This run uses the ASAP7 PDK with modified .lib files. The gates' delay, capacitance and power values were changed, so the results differ from those of the original ASAP7. The other PDK files (.lef, .gds, wire RC) are unchanged.

==> src/rtl/balanca_tara_media_if.sv <==
// balanca_tara_media_if: sample, tare-request and net-weight signals of the scale stage
interface balanca_tara_media_if #(parameter int LARGURA = 16);
  logic               amostra_valida;
  logic [LARGURA-1:0] entrada;
  logic               tarar;
  logic               zerar_tara;
  logic [LARGURA-1:0] resultado;
  logic               resultado_valido;
  logic               negativo;
  logic               estavel;
  logic [LARGURA-1:0] tara_atual;
  logic               ocupado;
  logic               tara_erro;
  modport master (
    output amostra_valida, entrada, tarar, zerar_tara,
    input  resultado, resultado_valido, negativo, estavel, tara_atual, ocupado, tara_erro
  );
  modport slave (
    input  amostra_valida, entrada, tarar, zerar_tara,
    output resultado, resultado_valido, negativo, estavel, tara_atual, ocupado, tara_erro
  );
endinterface

==> src/rtl/balanca_tara_media.sv <==
// balanca_tara_media: moving-average scale with stability detect and tare capture; BALANCA_SATURA_EN clamps negative net weight to 0
module balanca_tara_media #(
  parameter int LARGURA        = 16,
  parameter int LOG2_PROF      = 3,
  parameter int LIMIAR         = 4,
  parameter int CICLOS_ESTAVEL = 4,
  parameter int TIMEOUT        = 64
) (
  input logic clk,
  input logic rst_n,
  balanca_tara_media_if.slave bus
);
  localparam int PROF = 1 << LOG2_PROF;
  localparam int SW   = LARGURA + LOG2_PROF;
  localparam int CW   = $clog2(CICLOS_ESTAVEL + 1);
  localparam int TW   = $clog2(TIMEOUT + 1);
  localparam logic [LOG2_PROF:0]   CHEIO   = (LOG2_PROF + 1)'(PROF);
  localparam logic [CW-1:0]        EST_MAX = CW'(CICLOS_ESTAVEL);
  localparam logic [TW-1:0]        TO_MAX  = TW'(TIMEOUT);
  localparam logic [LARGURA-1:0]   LIM     = LARGURA'(LIMIAR);
  typedef enum logic [1:0] {OCIOSO, AGUARDA, CAPTURA} estado_t;
  logic [LARGURA-1:0] amostras [PROF];
  logic [LOG2_PROF-1:0] ptr;
  logic [LOG2_PROF:0] cheios;
  logic [SW-1:0] soma, soma_nova;
  logic [LARGURA-1:0] media, media_nova, desvio, saida;
  logic [LARGURA:0] liquido;
  logic [CW-1:0] cont_est;
  logic [TW-1:0] cont_to, cont_to_next;
  estado_t estado, estado_next;
  logic cheio, estavel_int, erro_next;
  assign cheio       = cheios == CHEIO;
  assign soma_nova   = soma + SW'(bus.entrada) - SW'(amostras[ptr]);
  assign media       = soma[SW-1:LOG2_PROF];
  assign media_nova  = soma_nova[SW-1:LOG2_PROF];
  assign desvio      = bus.entrada >= media ? bus.entrada - media : media - bus.entrada;
  assign liquido     = {1'b0, media_nova} - {1'b0, bus.tara_atual};
  assign estavel_int = cheio && cont_est == EST_MAX;
  assign bus.estavel = estavel_int;
  assign bus.ocupado = estado != OCIOSO;
`ifdef BALANCA_SATURA_EN
  assign saida = liquido[LARGURA] ? '0 : liquido[LARGURA-1:0];
`else
  assign saida = liquido[LARGURA-1:0];
`endif
  // sample buffer, running sum, stability counter and net-weight output register
  always_ff @(posedge clk or negedge rst_n) begin
    if (!rst_n) begin
      for (int i = 0; i < PROF; i++) amostras[i] <= '0;
      ptr                  <= '0;
      cheios               <= '0;
      soma                 <= '0;
      cont_est             <= '0;
      bus.resultado        <= '0;
      bus.resultado_valido <= 1'b0;
      bus.negativo         <= 1'b0;
    end else begin
      bus.resultado_valido <= 1'b0;
      if (bus.amostra_valida) begin
        amostras[ptr] <= bus.entrada;
        soma          <= soma_nova;
        ptr           <= ptr + 1'b1;
        if (!cheio) cheios <= cheios + 1'b1;
        if (cheio) cont_est <= desvio > LIM ? '0 : cont_est == EST_MAX ? cont_est : cont_est + 1'b1;
        if (cheio || cheios == CHEIO - 1'b1) begin
          bus.resultado_valido <= 1'b1;
          bus.resultado        <= saida;
          bus.negativo         <= liquido[LARGURA];
        end
      end
    end
  end
  // tare FSM next state: zero request overrides everything, timeout counts accepted samples while waiting
  always_comb begin
    estado_next  = estado;
    cont_to_next = cont_to;
    erro_next    = 1'b0;
    if (bus.zerar_tara) begin
      estado_next  = OCIOSO;
      cont_to_next = '0;
    end else begin
      case (estado)
        OCIOSO: if (bus.tarar) begin
          estado_next  = AGUARDA;
          cont_to_next = '0;
        end
        AGUARDA: if (estavel_int) estado_next = CAPTURA;
        else if (bus.amostra_valida) begin
          cont_to_next = cont_to + 1'b1;
          if (cont_to_next == TO_MAX) begin
            estado_next = OCIOSO;
            erro_next   = 1'b1;
          end
        end
        default: estado_next = OCIOSO;
      endcase
    end
  end
  // tare FSM state, timeout counter, stored tare and error pulse
  always_ff @(posedge clk or negedge rst_n) begin
    if (!rst_n) begin
      estado         <= OCIOSO;
      cont_to        <= '0;
      bus.tara_erro  <= 1'b0;
      bus.tara_atual <= '0;
    end else begin
      estado         <= estado_next;
      cont_to        <= cont_to_next;
      bus.tara_erro  <= erro_next;
      bus.tara_atual <= bus.zerar_tara ? '0 : estado == CAPTURA ? media : bus.tara_atual;
    end
  end
endmodule

==> src/flat_wrapper.sv <==
// flat-port wrapper written by rule: the top's interface ports become plain ports
module balanca_tara_media_flat 
#(
  parameter int LARGURA        = 16,
  parameter int LOG2_PROF      = 3,
  parameter int LIMIAR         = 4,
  parameter int CICLOS_ESTAVEL = 4,
  parameter int TIMEOUT        = 64
)
  (clk, rst_n, bus_amostra_valida, bus_entrada, bus_tarar, bus_zerar_tara, bus_resultado, bus_resultado_valido, bus_negativo, bus_estavel, bus_tara_atual, bus_ocupado, bus_tara_erro);
  balanca_tara_media_if #(.LARGURA(LARGURA)) bus_i ();
  input logic clk;
  input logic rst_n;
  input wire logic [$bits(bus_i.amostra_valida)-1:0] bus_amostra_valida;
  input wire logic [$bits(bus_i.entrada)-1:0] bus_entrada;
  input wire logic [$bits(bus_i.tarar)-1:0] bus_tarar;
  input wire logic [$bits(bus_i.zerar_tara)-1:0] bus_zerar_tara;
  output wire logic [$bits(bus_i.resultado)-1:0] bus_resultado;
  output wire logic [$bits(bus_i.resultado_valido)-1:0] bus_resultado_valido;
  output wire logic [$bits(bus_i.negativo)-1:0] bus_negativo;
  output wire logic [$bits(bus_i.estavel)-1:0] bus_estavel;
  output wire logic [$bits(bus_i.tara_atual)-1:0] bus_tara_atual;
  output wire logic [$bits(bus_i.ocupado)-1:0] bus_ocupado;
  output wire logic [$bits(bus_i.tara_erro)-1:0] bus_tara_erro;
  assign bus_i.amostra_valida = bus_amostra_valida;
  assign bus_i.entrada = bus_entrada;
  assign bus_i.tarar = bus_tarar;
  assign bus_i.zerar_tara = bus_zerar_tara;
  assign bus_resultado = bus_i.resultado;
  assign bus_resultado_valido = bus_i.resultado_valido;
  assign bus_negativo = bus_i.negativo;
  assign bus_estavel = bus_i.estavel;
  assign bus_tara_atual = bus_i.tara_atual;
  assign bus_ocupado = bus_i.ocupado;
  assign bus_tara_erro = bus_i.tara_erro;
  balanca_tara_media #(.LARGURA(LARGURA), .LOG2_PROF(LOG2_PROF), .LIMIAR(LIMIAR), .CICLOS_ESTAVEL(CICLOS_ESTAVEL), .TIMEOUT(TIMEOUT)) u_core (.clk(clk), .rst_n(rst_n), .bus(bus_i));
endmodule
==> config.mk <==
export PLATFORM = asap7
export DESIGN_NAME = balanca_tara_media_flat
export DESIGN_NICKNAME = d
export VERILOG_FILES = /design/src/rtl/balanca_tara_media_if.sv /design/src/rtl/balanca_tara_media.sv /design/src/flat_wrapper.sv
export SDC_FILE = /design/constraint.sdc
export NUM_CORES = 1
export LEC_CHECK = 0
export ABC_AREA = 1
export ABC_CLOCK_PERIOD_IN_PS = 1910
export BC_NLDM_LIB_FILES = /design/modified/asap7sc7p5t_AO_RVT_FF_nldm_211120.lib /design/modified/asap7sc7p5t_INVBUF_RVT_FF_nldm_220122.lib /design/modified/asap7sc7p5t_OA_RVT_FF_nldm_211120.lib /design/modified/asap7sc7p5t_SIMPLE_RVT_FF_nldm_211120.lib /design/modified/asap7sc7p5t_SEQ_RVT_FF_nldm_220123.lib
export CAP_MARGIN = 0
export CORE_MARGIN = 1
export CORE_UTILIZATION = 26
export CORNER = BC
export CTS_CLUSTER_DIAMETER = 40
export DETAILED_ROUTE_END_ITERATION = 12
export DONT_BUFFER_PORTS = 1
export SKIP_LAST_GASP = 1
export SYNTH_ARGS = -nofsm -noshare
export SYNTH_HDL_FRONTEND = slang
export SYNTH_SLANG_ARGS = --single-unit
export TNS_END_PERCENT = 20
==> constraint.sdc <==
# times in ps, capacitances in fF
create_clock -name clk -period 1910 [get_ports clk]
set_input_delay 191 -clock clk [delete_from_list [all_inputs] [get_ports clk]]
set_output_delay 191 -clock clk [all_outputs]
set_load 1 [all_outputs]
==> asap7_excerpts/config.mk <==
# Excerpt of asap7/config.mk
# The design's config.mk overrides what is set with ?=.
export DONT_USE_CELLS          = *x1p*_ASAP7* *xp*_ASAP7*
export DONT_USE_CELLS          += SDF* ICG*
export IO_PLACER_H             ?= M4
export IO_PLACER_V             ?= M5
export PLACE_DENSITY ?= 0.60
export MIN_ROUTING_LAYER       ?= M2
export MIN_CLK_ROUTING_LAYER   ?= M4
export MAX_ROUTING_LAYER       ?= M7
==> asap7_excerpts/tech.lef <==
# Excerpt of asap7/lef/asap7_tech_1x_201209.lef
LAYER M2
  TYPE ROUTING ;
  DIRECTION HORIZONTAL ;
  WIDTH 0.018 ;
  PITCH 0.045 0.036 ;
END M2
LAYER M3
  TYPE ROUTING ;
  DIRECTION VERTICAL ;
  PITCH 0.036 ;
  WIDTH 0.018 ;
END M3
LAYER M4
  TYPE ROUTING ;
  DIRECTION HORIZONTAL ;
  PITCH 0.048 ;
  WIDTH 0.024 ;
END M4
LAYER M5
  TYPE ROUTING ;
  DIRECTION VERTICAL ;
  PITCH 0.048 ;
  WIDTH 0.024 ;
END M5
LAYER M6
  TYPE ROUTING ;
  DIRECTION HORIZONTAL ;
  PITCH 0.064 ;
  WIDTH 0.032 ;
END M6
LAYER M7
  TYPE ROUTING ;
  DIRECTION VERTICAL ;
  PITCH 0.064 ;
  WIDTH 0.032 ;
  TYPE ROUTING ;
  DIRECTION VERTICAL ;
END M7
# Excerpt of asap7/lef/asap7sc7p5t_28_R_1x_220121a.lef
SITE asap7sc7p5t
  CLASS CORE ;
  SIZE 0.054 BY 0.270 ;
END asap7sc7p5t
==> asap7_excerpts/setRC.tcl <==
# Excerpt of asap7/setRC.tcl
# kohm/um and fF/um, for estimates until the routed wires are extracted.
set_layer_rc -layer M2 -resistance 4.62311E-02 -capacitance 1.84542E-01
set_layer_rc -layer M3 -resistance 3.63251E-02 -capacitance 1.53955E-01
set_layer_rc -layer M4 -resistance 2.03083E-02 -capacitance 1.89434E-01
set_layer_rc -layer M5 -resistance 1.93005E-02 -capacitance 1.71593E-01
set_layer_rc -layer M6 -resistance 1.18619E-02 -capacitance 1.76146E-01
set_layer_rc -layer M7 -resistance 1.25311E-02 -capacitance 1.47030E-01
set_wire_rc -signal -resistance 3.23151E-02 -capacitance 1.73323E-01
set_wire_rc -clock -resistance 5.13971E-02 -capacitance 1.44549E-01
==> asap7_excerpts/modified/cells.lib <==
/* Modified .lib (not the original ASAP7 values) */
/* Excerpt of the modified library that the flow read. Cells: for some kinds of gate, the type with
   the most instances after synthesis. It also covers part of the worst setup path after layout.
   Delay tables are given for some arcs of that path, cut to the rows and columns near its slews and
   loads. Of an arc's conditions, only those that set its delay on the path are kept. The other
   tables are samples, cut to their first index points. All files have the units and conditions of
   the first. Everything else is left out. */
/* /design/modified/asap7sc7p5t_AO_RVT_FF_nldm_211120.lib (modified) */
library (asap7sc7p5t_AO_RVT_FF_nldm_211120) {
  delay_model : table_lookup;
  capacitive_load_unit (1,ff);
  leakage_power_unit : "1pW";
  time_unit : "1ps";
  voltage_unit : "1V";
  nom_voltage : 0.77;
  lu_table_template (delay_template_7x7_x1) {
    variable_1 : input_net_transition;
    variable_2 : total_output_net_capacitance;
  }
  power_lut_template (power_template_7x7_x1) {
    variable_1 : input_transition_time;
    variable_2 : total_output_net_capacitance;
  }
  cell (AO21x1_ASAP7_75t_R) {
    area : 0.08748;
    leakage_power () {
      value : 72.9934;
    }
    pin (Y) {
      direction : output;
      function : "(A1 * A2) + (B)";
      max_capacitance : 46.08;
      internal_power () {
        related_pin : "B";
        when : "(!A1 * !A2)";
        rise_power (power_template_7x7_x1) {
          index_1 ("5, 10, 20");
          index_2 ("0.72, 1.44, 2.88");
          values ( \
            "0.125809, 0.131727, 0.13686", \
            "0.119768, 0.124638, 0.129951", \
            "0.116231, 0.120646, 0.126256" \
          );
        }
      }
    }
    pin (A1) {
      direction : input;
      capacitance : 0.657208;
    }
    pin (A2) {
      direction : input;
      capacitance : 0.672223;
    }
    pin (B) {
      direction : input;
      capacitance : 0.672531;
    }
  }
  cell (AO22x1_ASAP7_75t_R) {
    area : 0.13122;
    pin (Y) {
      direction : output;
      function : "(A1 * A2) + (B1 * B2)";
      max_capacitance : 46.08;
      timing () {
        related_pin : "A2";
        timing_sense : positive_unate;
        timing_type : combinational;
        when : "(A1 * !B1 * B2)";
        cell_fall (delay_template_7x7_x1) {
          index_1 ("80, 160, 320");
          index_2 ("0.72, 1.44");
          values ( \
            "60.2987, 65.4933", \
            "75.9579, 81.5591", \
            "98.9113, 105.286" \
          );
        }
      }
    }
    pin (A1) {
      direction : input;
      capacitance : 0.440028;
    }
    pin (A2) {
      direction : input;
      capacitance : 0.478159;
    }
    pin (B1) {
      direction : input;
      capacitance : 0.465855;
    }
    pin (B2) {
      direction : input;
      capacitance : 0.494097;
    }
  }
}
/* /design/modified/asap7sc7p5t_INVBUF_RVT_FF_nldm_220122.lib (modified) */
library (asap7sc7p5t_INVBUF_RVT_FF_nldm_211120) {
  lu_table_template (delay_template_7x7_x1) {
    variable_1 : input_net_transition;
    variable_2 : total_output_net_capacitance;
  }
  cell (BUFx2_ASAP7_75t_R) {
    area : 0.0729;
    leakage_power () {
      value : 65.2339;
    }
    pin (Y) {
      direction : output;
      function : "A";
      max_capacitance : 92.16;
      timing () {
        related_pin : "A";
        timing_sense : positive_unate;
        timing_type : combinational;
        cell_rise (delay_template_7x7_x1) {
          index_1 ("5, 10");
          index_2 ("1.44, 2.88, 5.76");
          values ( \
            "20.2761, 23.9304, 30.4101", \
            "22.7125, 26.3574, 32.8411" \
          );
        }
      }
    }
    pin (A) {
      direction : input;
      capacitance : 0.773236;
    }
  }
  cell (INVx1_ASAP7_75t_R) {
    area : 0.04374;
    leakage_power () {
      value : 32.29;
    }
    pin (Y) {
      direction : output;
      function : "!A";
      max_capacitance : 46.08;
      timing () {
        related_pin : "A";
        timing_sense : negative_unate;
        timing_type : combinational;
        cell_rise (delay_template_7x7_x1) {
          index_1 ("5, 10, 20");
          index_2 ("2.88, 5.76");
          values ( \
            "15.6422, 26.4533", \
            "18.0011, 28.8686", \
            "22.9862, 33.8594" \
          );
        }
      }
    }
    pin (A) {
      direction : input;
      capacitance : 0.786273;
    }
  }
}
/* /design/modified/asap7sc7p5t_OA_RVT_FF_nldm_211120.lib (modified) */
library (asap7sc7p5t_OA_RVT_FF_nldm_211120) {
  lu_table_template (delay_template_7x7_x1) {
    variable_1 : input_net_transition;
    variable_2 : total_output_net_capacitance;
  }
  cell (OA21x2_ASAP7_75t_R) {
    area : 0.10206;
    leakage_power () {
      value : 84.059;
    }
    pin (Y) {
      direction : output;
      function : "(A1 * B) + (A2 * B)";
      max_capacitance : 92.16;
    }
    pin (A1) {
      direction : input;
      capacitance : 0.853333;
    }
    pin (A2) {
      direction : input;
      capacitance : 0.894916;
    }
    pin (B) {
      direction : input;
      capacitance : 0.878123;
    }
  }
  cell (OA22x2_ASAP7_75t_R) {
    area : 0.1458;
    pin (Y) {
      direction : output;
      function : "(A1 * B1) + (A1 * B2) + (A2 * B1) + (A2 * B2)";
      max_capacitance : 92.16;
      timing () {
        related_pin : "A1";
        timing_sense : positive_unate;
        timing_type : combinational;
        when : "(!A2 * B1 * !B2)";
        cell_fall (delay_template_7x7_x1) {
          index_1 ("20, 40, 80");
          index_2 ("1.44, 2.88, 5.76");
          values ( \
            "30.5543, 34.3593, 40.6081", \
            "35.7718, 39.7005, 46.1071", \
            "43.6309, 47.7598, 54.3827" \
          );
        }
      }
    }
    pin (A1) {
      direction : input;
      capacitance : 0.842923;
    }
    pin (A2) {
      direction : input;
      capacitance : 0.896436;
    }
    pin (B1) {
      direction : input;
      capacitance : 0.77722;
    }
    pin (B2) {
      direction : input;
      capacitance : 0.853124;
    }
  }
}
/* /design/modified/asap7sc7p5t_SIMPLE_RVT_FF_nldm_211120.lib (modified) */
library (asap7sc7p5t_SIMPLE_RVT_FF_nldm_250407) {
  lu_table_template (delay_template_7x7) {
    variable_1 : input_net_transition;
    variable_2 : total_output_net_capacitance;
  }
  power_lut_template (power_template_7x7) {
    variable_1 : input_transition_time;
    variable_2 : total_output_net_capacitance;
  }
  cell (AND2x2_ASAP7_75t_R) {
    area : 0.08748;
    cell_leakage_power : 98.7007;
    leakage_power () {
      value : 98.7007;
    }
    pin (Y) {
      direction : output;
      function : "(A * B)";
      max_capacitance : 92.16;
      timing () {
        related_pin : "A";
        timing_sense : positive_unate;
        timing_type : combinational;
        cell_fall (delay_template_7x7) {
          index_1 ("10, 20, 40, 80");
          index_2 ("1.44, 2.88, 5.76");
          values ( \
            "22.7559, 25.8696, 31.1685", \
            "27.3457, 30.4609, 35.7655", \
            "34.6126, 37.8653, 43.2854", \
            "44.9052, 48.4293, 54.0609" \
          );
        }
      }
    }
    pin (A) {
      direction : input;
      capacitance : 0.554216;
    }
    pin (B) {
      direction : input;
      capacitance : 0.565471;
    }
  }
  cell (FAx1_ASAP7_75t_R) {
    area : 0.20412;
    cell_leakage_power : 162.882;
    leakage_power () {
      value : 162.882;
    }
    pin (CON) {
      direction : output;
      function : "(!A * !B) + (!A * !CI) + (!B * !CI)";
      max_capacitance : 46.08;
    }
    pin (SN) {
      direction : output;
      function : "(A * B * !CI) + (A * !B * CI) + (!A * B * CI) + (!A * !B * !CI)";
      max_capacitance : 46.08;
      timing () {
        related_pin : "CI";
        timing_sense : non_unate;
        timing_type : combinational;
        cell_rise (delay_template_7x7) {
          index_1 ("5, 10, 20, 40");
          index_2 ("1.44, 2.88");
          values ( \
            "64.8388, 97.968", \
            "67.5817, 100.816", \
            "72.9465, 106.463", \
            "82.4442, 117.392" \
          );
        }
      }
    }
    pin (A) {
      direction : input;
      capacitance : 2.32934;
    }
    pin (B) {
      direction : input;
      capacitance : 2.55586;
    }
    pin (CI) {
      direction : input;
      capacitance : 1.88247;
    }
  }
  cell (NAND2x1_ASAP7_75t_R) {
    area : 0.08748;
    cell_leakage_power : 69.3717;
    leakage_power () {
      value : 69.3717;
    }
    pin (Y) {
      direction : output;
      function : "(!A) + (!B)";
      max_capacitance : 46.08;
      timing () {
        related_pin : "B";
        timing_sense : negative_unate;
        timing_type : combinational;
        cell_fall (delay_template_7x7) {
          index_1 ("5, 10, 20, 40, 80");
          index_2 ("0.72, 1.44, 2.88, 5.76, 11.52");
          values ( \
            "6.24793, 8.12986, 11.7672, 18.9432, 33.2026", \
            "7.64396, 9.89763, 13.6117, 20.8053, 35.1097", \
            "9.25756, 12.2492, 17.0033, 24.5696, 38.8804", \
            "11.087, 15.1018, 21.3903, 31.2034, 46.4893", \
            "12.9057, 18.0923, 26.5268, 39.6532, 59.5652" \
          );
        }
      }
      internal_power () {
        related_pin : "B";
        rise_power (power_template_7x7) {
          index_1 ("5, 10");
          index_2 ("0.72, 1.44, 2.88");
          values ( \
            "0.290071, 0.317141, 0.34191", \
            "0.264562, 0.288048, 0.315366" \
          );
        }
      }
    }
    pin (A) {
      direction : input;
      capacitance : 1.01424;
    }
    pin (B) {
      direction : input;
      capacitance : 1.01572;
    }
  }
  cell (NOR2x1_ASAP7_75t_R) {
    area : 0.08748;
    cell_leakage_power : 38.992;
    leakage_power () {
      value : 38.992;
    }
    pin (Y) {
      direction : output;
      function : "(!A * !B)";
      max_capacitance : 46.08;
    }
    pin (A) {
      direction : input;
      capacitance : 1.12212;
    }
    pin (B) {
      direction : input;
      capacitance : 1.13732;
    }
  }
  cell (NOR2x2_ASAP7_75t_R) {
    area : 0.1458;
    pin (Y) {
      direction : output;
      function : "(!A * !B)";
      max_capacitance : 92.16;
      timing () {
        related_pin : "A";
        timing_sense : negative_unate;
        timing_type : combinational;
        cell_fall (delay_template_7x7) {
          index_1 ("10, 20, 40");
          index_2 ("2.88, 5.76, 11.52");
          values ( \
            "14.7809, 19.7958, 29.5979", \
            "18.7488, 24.3186, 34.1935", \
            "24.2042, 31.4312, 43.1865" \
          );
        }
      }
    }
    pin (A) {
      direction : input;
      capacitance : 2.17156;
    }
    pin (B) {
      direction : input;
      capacitance : 2.29338;
    }
  }
  cell (OR2x2_ASAP7_75t_R) {
    area : 0.08748;
    cell_leakage_power : 156.995;
    leakage_power () {
      value : 156.995;
    }
    pin (Y) {
      direction : output;
      function : "(A) + (B)";
      max_capacitance : 92.16;
    }
    pin (A) {
      direction : input;
      capacitance : 0.591343;
    }
    pin (B) {
      direction : input;
      capacitance : 0.589203;
    }
  }
  cell (OR3x1_ASAP7_75t_R) {
    area : 0.08748;
    pin (Y) {
      direction : output;
      function : "(A) + (B) + (C)";
      max_capacitance : 46.08;
      timing () {
        related_pin : "A";
        timing_sense : positive_unate;
        timing_type : combinational;
        cell_rise (delay_template_7x7) {
          index_1 ("20, 40, 80");
          index_2 ("0.72, 1.44");
          values ( \
            "17.8402, 20.6719", \
            "21.0237, 23.8965", \
            "24.7257, 27.7062" \
          );
        }
      }
    }
    pin (A) {
      direction : input;
      capacitance : 0.673306;
    }
    pin (B) {
      direction : input;
      capacitance : 0.631583;
    }
    pin (C) {
      direction : input;
      capacitance : 0.665656;
    }
  }
  cell (TIEHIx1_ASAP7_75t_R) {
    area : 0.04374;
    cell_leakage_power : 0.856198;
    leakage_power () {
      value : 0.856198;
    }
    pin (H) {
      direction : output;
      function : "1";
    }
  }
  cell (XOR2x2_ASAP7_75t_R) {
    area : 0.16038;
    cell_leakage_power : 179.801;
    leakage_power () {
      value : 179.801;
    }
    pin (Y) {
      direction : output;
      function : "(A * !B) + (!A * B)";
      max_capacitance : 92.16;
      timing () {
        related_pin : "A";
        timing_sense : non_unate;
        timing_type : combinational;
        cell_rise (delay_template_7x7) {
          index_1 ("5, 10, 20");
          index_2 ("1.44, 2.88, 5.76");
          values ( \
            "29.1039, 32.3611, 37.9059", \
            "30.9526, 34.2151, 39.7587", \
            "34.1678, 37.433, 42.9801" \
          );
        }
      }
    }
    pin (A) {
      direction : input;
      capacitance : 1.31449;
    }
    pin (B) {
      direction : input;
      capacitance : 1.4279;
    }
  }
}
/* /design/modified/asap7sc7p5t_SEQ_RVT_FF_nldm_220123.lib (modified) */
library (asap7sc7p5t_SEQ_RVT_FF_nldm_220123) {
  lu_table_template (delay_template_7x7) {
    variable_1 : input_net_transition;
    variable_2 : total_output_net_capacitance;
  }
  power_lut_template (passive_power_template_7x1) {
    variable_1 : input_transition_time;
  }
  cell (DFFASRHQNx1_ASAP7_75t_R) {
    area : 0.37908;
    leakage_power () {
      value : 215.458;
    }
    pin (QN) {
      direction : output;
      function : "IQN";
      max_capacitance : 46.08;
      timing () {
        related_pin : "CLK";
        timing_sense : non_unate;
        timing_type : rising_edge;
        cell_fall (delay_template_7x7) {
          index_1 ("10, 20, 40");
          index_2 ("11.52, 23.04");
          values ( \
            "104.313, 143.66", \
            "108.293, 147.632", \
            "114.193, 153.58" \
          );
        }
      }
    }
    pin (CLK) {
      direction : input;
      capacitance : 0.578625;
      internal_power () {
        when : "(!D * !RESETN * !SETN * !QN)";
        rise_power (passive_power_template_7x1) {
          index_1 ("5, 10, 20");
          values ( \
            "0.5352, 0.527456, 0.519955" \
          );
        }
      }
    }
    pin (D) {
      direction : input;
      capacitance : 0.716943;
    }
    pin (RESETN) {
      direction : input;
      capacitance : 0.923345;
    }
    pin (SETN) {
      direction : input;
      capacitance : 1.33913;
    }
    ff (IQN,IQNN) {
      clear : "!SETN";
      clocked_on : "CLK";
      next_state : "!D";
      preset : "!RESETN";
    }
  }
}
(results with the modified .lib)
Cells and area after synthesis, for the excerpt's cell types
{"cell_type": "INVx1", "count": 316, "total_area_um2": 13.822}
{"cell_type": "NAND2x1", "count": 252, "total_area_um2": 22.045}
{"cell_type": "AO21x1", "count": 235, "total_area_um2": 20.558}
{"cell_type": "DFFASRHQNx1", "count": 201, "total_area_um2": 76.195}
{"cell_type": "NOR2x1", "count": 192, "total_area_um2": 16.796}
{"cell_type": "AND2x2", "count": 51, "total_area_um2": 4.461}
{"cell_type": "BUFx2", "count": 51, "total_area_um2": 3.718}
{"cell_type": "OA21x2", "count": 42, "total_area_um2": 4.287}
{"cell_type": "XOR2x2", "count": 37, "total_area_um2": 5.934}
{"cell_type": "AO22x1", "count": 25, "total_area_um2": 3.280}
{"cell_type": "FAx1", "count": 17, "total_area_um2": 3.470}
{"cell_type": "OA22x2", "count": 15, "total_area_um2": 2.187}
{"cell_type": "OR2x2", "count": 12, "total_area_um2": 1.050}
{"cell_type": "NOR2x2", "count": 3, "total_area_um2": 0.437}
{"cell_type": "OR3x1", "count": 1, "total_area_um2": 0.087}
{"cell_type": "TIEHIx1", "count": 1, "total_area_um2": 0.044}
{"cell_type": "types not in the excerpt (29)", "count": 260, "total_area_um2": 33.228}
{"cell_type": "total", "count": 1711, "total_area_um2": 211.600}

Worst setup path after layout, arc by arc
With extracted wires. A load is pins plus wire; the timer also models wire resistance, so a delay can differ from the table's value at that load.
{"block": "layout_launch", "path_type": "flip-flop to flip-flop", "launch_clk_at_ps": 108.9}
{"cell_type": "DFFASRHQNx1", "arc": "CLK to QN", "edge_in_out": "rise to fall", "input_wire_delay_ps": 0.0, "input_transition_ps": 25.5, "fanout": 10, "load_fF": 16.69, "cell_delay_ps": 126.3, "out_arrival_ps": 235.2}
{"cell_type": "NAND2x1", "arc": "A to Y", "edge_in_out": "fall to rise", "input_wire_delay_ps": 2.5, "input_transition_ps": 137.4, "fanout": 9, "load_fF": 13.53, "cell_delay_ps": 101.5, "out_arrival_ps": 339.2}
{"cell_type": "INVx1", "arc": "A to Y", "edge_in_out": "rise to fall", "input_wire_delay_ps": 0.8, "input_transition_ps": 140.6, "fanout": 24, "load_fF": 21.81, "cell_delay_ps": 133.1, "out_arrival_ps": 473.0}
{"cell_type": "AO22x1", "arc": "A2 to Y", "edge_in_out": "fall to fall", "input_wire_delay_ps": 1.8, "input_transition_ps": 204.6, "fanout": 1, "load_fF": 0.90, "cell_delay_ps": 83.8, "out_arrival_ps": 558.7}
{"cell_type": "AO21x1", "arc": "B to Y", "edge_in_out": "fall to fall", "input_wire_delay_ps": 0.1, "input_transition_ps": 26.0, "fanout": 1, "load_fF": 0.92, "cell_delay_ps": 40.1, "out_arrival_ps": 598.9}
{"cell_type": "OA22x2", "arc": "A1 to Y", "edge_in_out": "fall to fall", "input_wire_delay_ps": 0.1, "input_transition_ps": 23.0, "fanout": 1, "load_fF": 2.04, "cell_delay_ps": 32.9, "out_arrival_ps": 631.8}
{"cell_type": "FAx1", "arc": "CI to SN", "edge_in_out": "fall to rise", "input_wire_delay_ps": 0.2, "input_transition_ps": 15.4, "fanout": 2, "load_fF": 2.03, "cell_delay_ps": 84.1, "out_arrival_ps": 716.1}
{"cell_type": "INVx1", "arc": "A to Y", "edge_in_out": "rise to fall", "input_wire_delay_ps": 0.1, "input_transition_ps": 110.8, "fanout": 2, "load_fF": 4.03, "cell_delay_ps": 45.2, "out_arrival_ps": 761.4}
{"cell_type": "FAx1", "arc": "B to CON", "edge_in_out": "fall to rise", "input_wire_delay_ps": 0.4, "input_transition_ps": 62.7, "fanout": 3, "load_fF": 2.62, "cell_delay_ps": 78.8, "out_arrival_ps": 840.6}
{"cell_type": "AND3x1", "arc": "B to Y", "edge_in_out": "rise to rise", "input_wire_delay_ps": 0.1, "input_transition_ps": 101.5, "fanout": 2, "load_fF": 1.43, "cell_delay_ps": 42.0, "out_arrival_ps": 882.7}
{"cell_type": "OR3x1", "arc": "A to Y", "edge_in_out": "rise to rise", "input_wire_delay_ps": 0.1, "input_transition_ps": 20.3, "fanout": 1, "load_fF": 1.20, "cell_delay_ps": 19.7, "out_arrival_ps": 902.5}
{"cell_type": "NAND2x1", "arc": "B to Y", "edge_in_out": "rise to fall", "input_wire_delay_ps": 0.1, "input_transition_ps": 13.5, "fanout": 4, "load_fF": 5.20, "cell_delay_ps": 20.3, "out_arrival_ps": 923.0}
{"cell_type": "[... 5 more ...]"}
{"cell_type": "AND2x2", "arc": "A to Y", "edge_in_out": "fall to fall", "input_wire_delay_ps": 0.2, "input_transition_ps": 28.3, "fanout": 2, "load_fF": 1.85, "cell_delay_ps": 31.2, "out_arrival_ps": 1089.9}
{"cell_type": "INVx1", "arc": "A to Y", "edge_in_out": "fall to rise", "input_wire_delay_ps": 0.1, "input_transition_ps": 12.2, "fanout": 3, "load_fF": 4.14, "cell_delay_ps": 23.7, "out_arrival_ps": 1113.7}
{"cell_type": "NOR2x1", "arc": "A to Y", "edge_in_out": "rise to fall", "input_wire_delay_ps": 0.2, "input_transition_ps": 39.6, "fanout": 2, "load_fF": 2.36, "cell_delay_ps": 28.7, "out_arrival_ps": 1142.6}
{"cell_type": "INVx2", "arc": "A to Y", "edge_in_out": "fall to rise", "input_wire_delay_ps": 0.2, "input_transition_ps": 32.9, "fanout": 2, "load_fF": 2.43, "cell_delay_ps": 17.8, "out_arrival_ps": 1160.6}
{"cell_type": "NOR2x1", "arc": "B to Y", "edge_in_out": "rise to fall", "input_wire_delay_ps": 0.2, "input_transition_ps": 21.7, "fanout": 2, "load_fF": 2.67, "cell_delay_ps": 22.1, "out_arrival_ps": 1182.8}
{"cell_type": "INVx2", "arc": "A to Y", "edge_in_out": "fall to rise", "input_wire_delay_ps": 0.1, "input_transition_ps": 32.6, "fanout": 1, "load_fF": 2.15, "cell_delay_ps": 16.8, "out_arrival_ps": 1199.7}
{"cell_type": "NOR2x2", "arc": "A to Y", "edge_in_out": "rise to fall", "input_wire_delay_ps": 0.1, "input_transition_ps": 20.3, "fanout": 2, "load_fF": 2.92, "cell_delay_ps": 18.8, "out_arrival_ps": 1218.7}
{"cell_type": "NOR2x1", "arc": "A to Y", "edge_in_out": "fall to rise", "input_wire_delay_ps": 0.2, "input_transition_ps": 22.5, "fanout": 1, "load_fF": 1.19, "cell_delay_ps": 16.6, "out_arrival_ps": 1235.5}
{"cell_type": "NAND2x1", "arc": "B to Y", "edge_in_out": "rise to fall", "input_wire_delay_ps": 0.1, "input_transition_ps": 20.4, "fanout": 1, "load_fF": 1.15, "cell_delay_ps": 11.1, "out_arrival_ps": 1246.6}
{"cell_type": "NAND2x1", "arc": "B to Y", "edge_in_out": "fall to rise", "input_wire_delay_ps": 0.1, "input_transition_ps": 14.1, "fanout": 1, "load_fF": 1.10, "cell_delay_ps": 12.2, "out_arrival_ps": 1258.9}
{"cell_type": "NAND2x1", "arc": "B to Y", "edge_in_out": "rise to fall", "input_wire_delay_ps": 0.1, "input_transition_ps": 17.3, "fanout": 1, "load_fF": 1.14, "cell_delay_ps": 10.4, "out_arrival_ps": 1269.5}
{"cell_type": "NAND2x1", "arc": "B to Y", "edge_in_out": "fall to rise", "input_wire_delay_ps": 0.1, "input_transition_ps": 29.0, "fanout": 1, "load_fF": 0.79, "cell_delay_ps": 14.6, "out_arrival_ps": 1284.1}
{"block": "layout_capture", "t_arrival_ps": 1284.2, "required_time_ps": 1997.0, "path_slack_ps": 712.8}

(results with the modified .lib)
==> results.sh <==
export IMPL_async_flop_share_pct=100
export IMPL_io_buffers=0
export IMPL_grtUsageTotal_pct=6.16
export IMPL_start_util_pct=26.2
export IMPL_period_needed_ps=1197
export IMPL_fmax_mhz=835
export IMPL_synth_compound_area_share_pct=19.1
export IMPL_ant_nets=0
export IMPL_post_cts_repair_setup_buffers=0
export IMPL_use_m3_pct=12.7
export IMPL_cts_buffers=12
export IMPL_synth_distinct_cells=45
export IMPL_grt_util_m2_pct=15.0
export IMPL_tightest_slew_ps=240
export IMPL_clkSinkCount=201
export IMPL_multi_input_area_um2=115
export IMPL_synth_most_common_cell="INVx1"
export IMPL_hp_class="in2async"
export IMPL_cts_tree="built"
export IMPL_setup_violations=0
export IMPL_routedWlPerCell_um=2.24
export IMPL_drv_slew=0
export IMPL_synthTopCellsByCount="INVx1 (316), NAND2x1 (252), AO21x1 (235)"
export IMPL_grt_overflow=0
export IMPL_dieArea_um2=932
export IMPL_fill_cells=3740
export IMPL_crit_path_start_kind="flop"
export IMPL_layout_area_overhead_vs_synth_pct=8.33
export IMPL_cp_slowest_stage_delay_ps=133
export IMPL_path_delay_family="simple AND/OR/NAND/NOR gates"
export IMPL_yosys_register_bits=201
export IMPL_grt_max_degree=202
export IMPL_tns_ps=0
export IMPL_synth_comb_area_leader="simple AND/OR/NAND/NOR gates"
export IMPL_drive_above_1_share_pct=14.1
export IMPL_cp_required_ps=1997
export IMPL_synthAdderAreaFrac_pct=2.01
export IMPL_clkTransAtPathRegs_ps=27
export IMPL_crit_slowest_cell="INVx1"
export IMPL_synth_top_cells_by_area="DFFASRHQNx1 (36%), NAND2x1 (10%), AO21x1 (9.7%)"
export IMPL_drc=0
export IMPL_slew_headroom_pct=24.9
export IMPL_diodes=0
export IMPL_avgSynthCellArea_um2=0.124
export IMPL_ys_flop_type="DFFASRHQNx1"
export IMPL_grt_setup_unrepaired="false"
export IMPL_cp_common_cell="NAND2x1"
export IMPL_synth_top_area_cell="DFFASRHQNx1"
export IMPL_drtPass1Iterations=4
export IMPL_core_um2=807
export IMPL_worstSetupPathType="reg2reg"
export IMPL_outcome="completed"
export IMPL_die_w_um=30.5
export IMPL_period_share_pct=62.7
export IMPL_grt_busiest_layer="M2"
export IMPL_routabilityCongestion=0.566
export IMPL_m4_usage_pct=1.15
export IMPL_yosys_warnings=1
export IMPL_vias=14600
export IMPL_synth_top_area_share_pct=36.0
export IMPL_syn_inst=1711
export IMPL_vias_per_cell=6.81
export IMPL_syn_area_um2=212
export IMPL_row_count=105
export IMPL_yosys_area_share_simple_pct=29.4
export IMPL_cap_violations=0
export IMPL_synthXorXnorAreaFrac_pct=3.80
export IMPL_max_clock_path_buffers=3
export IMPL_ios=58
export IMPL_hpwl_mm=3.55
export IMPL_hold_buffers=0
export IMPL_clockRootBuffer="BUFx8"
export IMPL_utilization_pct=28.4
export IMPL_endpoint_kind="flop"
export IMPL_drt_wl_total_mm=4.81
export IMPL_regArea_um2=76.2
export IMPL_hold_violations=0
export IMPL_grt_pass1_wl_mm=7.37
export IMPL_grt_pass1_vias=13200
export IMPL_cts_resized=0
export IMPL_ys_seq_area_share_pct=36.0
export IMPL_die_h_um=30.5
export IMPL_timing_critical_path_buf_inv=6
export IMPL_clock_latency_ps=111
export IMPL_finalNetCount=1916
export IMPL_worstPathArrival_ps=1284
export IMPL_htreeDepth=1
export IMPL_drtIter0Drc=361
export IMPL_cp_max_fo=24
export IMPL_fin_skew_ps=11.0
## layer usage
layer | wire length (um) | vias to the layer above
M1 | - | 5463
M2 | 1890 | 8338
M3 | 2390 | 739
M4 | 409 | 74
M5 | 117 | 0
M6 | 0 | 0
M7 | 0 | -
## final timing paths
kind	cells past startpoint	to	slack, ps	start
max	28	u_core.bus.resultado[15]	713	u_core.ptr[0]
max in group asynchronous	2	u_core.amostras[46]	1663	rst_n
min	0	u_core.cont_to[4]	49	rst_n
min in group clk	1	u_core.cont_to[1]	68	u_core.cont_to[1]
max reg2reg	28	u_core.bus.resultado[15]	713	u_core.ptr[0]
min reg2reg	1	u_core.cont_to[1]	68	u_core.cont_to[1]
## final cells by class
cell class / count / area share [%]
repair buffers: 13 / 0.801
clock buffers: 18 / 1.79
multi-input cells: 1113 / 50.1
clock inverters: 2 / 0.121
tie cells: 201 / 3.84
inverters: 336 / 6.75
flip-flops and latches: 201 / 33.2
well taps: 263 / 3.35
## worst reg2reg max path, delay by kind of cell (launching register included)
family,cells,stage delay (ps)
compound gates,3,159
simple gates,16,434
flops,1,126
buf+inv,6,260
fa+ha+maj,2,163
xor+xnor,1,33
## layout by cell type (no fill, tap or decap), types with 11 or more instances in the layout
cell,n
OA21x2,42
FAx1,17
AO22x1,25
AND2x2,51
DFFASRHQNx1,201
BUFx3,11
OAI21x1,38
OA22x2,15
AND3x1,46
NAND3x1,46
NAND2x2,21
NAND2x1,252
AO32x1,16
XOR2x2,37
TIEHIx1,201
OR2x2,12
INVx1,316
NOR2x1,192
AO21x1,235
XNOR2x2,12
AO221x1,18
## stage by stage
step           setup WS [ps]  cell area [um^2]  std cells  hold WS, ps
3_5_place_dp             737               224       2125         67.8
2_1_floorplan            936               220       1911         64.3
3_3_place_gp             751               224       2125         66.5
5_1_grt                  680               229       2147         44.3
4_1_cts                  725               228       2145         55.9
6_report                 713               229       2147         49.3
## sequential cells by signal, indices dropped and copies added (netlist names), 3 cells and up
signal	flops
u_core.bus.resultado	16
u_core.ptr	3
u_core.amostras	128
u_core.cont_est	3
u_core.cheios	4
u_core.cont_to	7
u_core.bus.tara_atual	16
u_core.soma	19
## cells by family (layout without fill, tap and decap cells)
kind of cell,after synthesis,after routing
xor gates and xnor gates,50,50
adders and majority gates,23,23
DFF,201,201
buffers and inverters,396,369
and+or+nand+nor,643,643
other,1,201
AOI/OAI and AO/OA,397,397
Power is not shown: default switching activity piles up to over one toggle a cycle in this logic, so the estimate is an artifact.
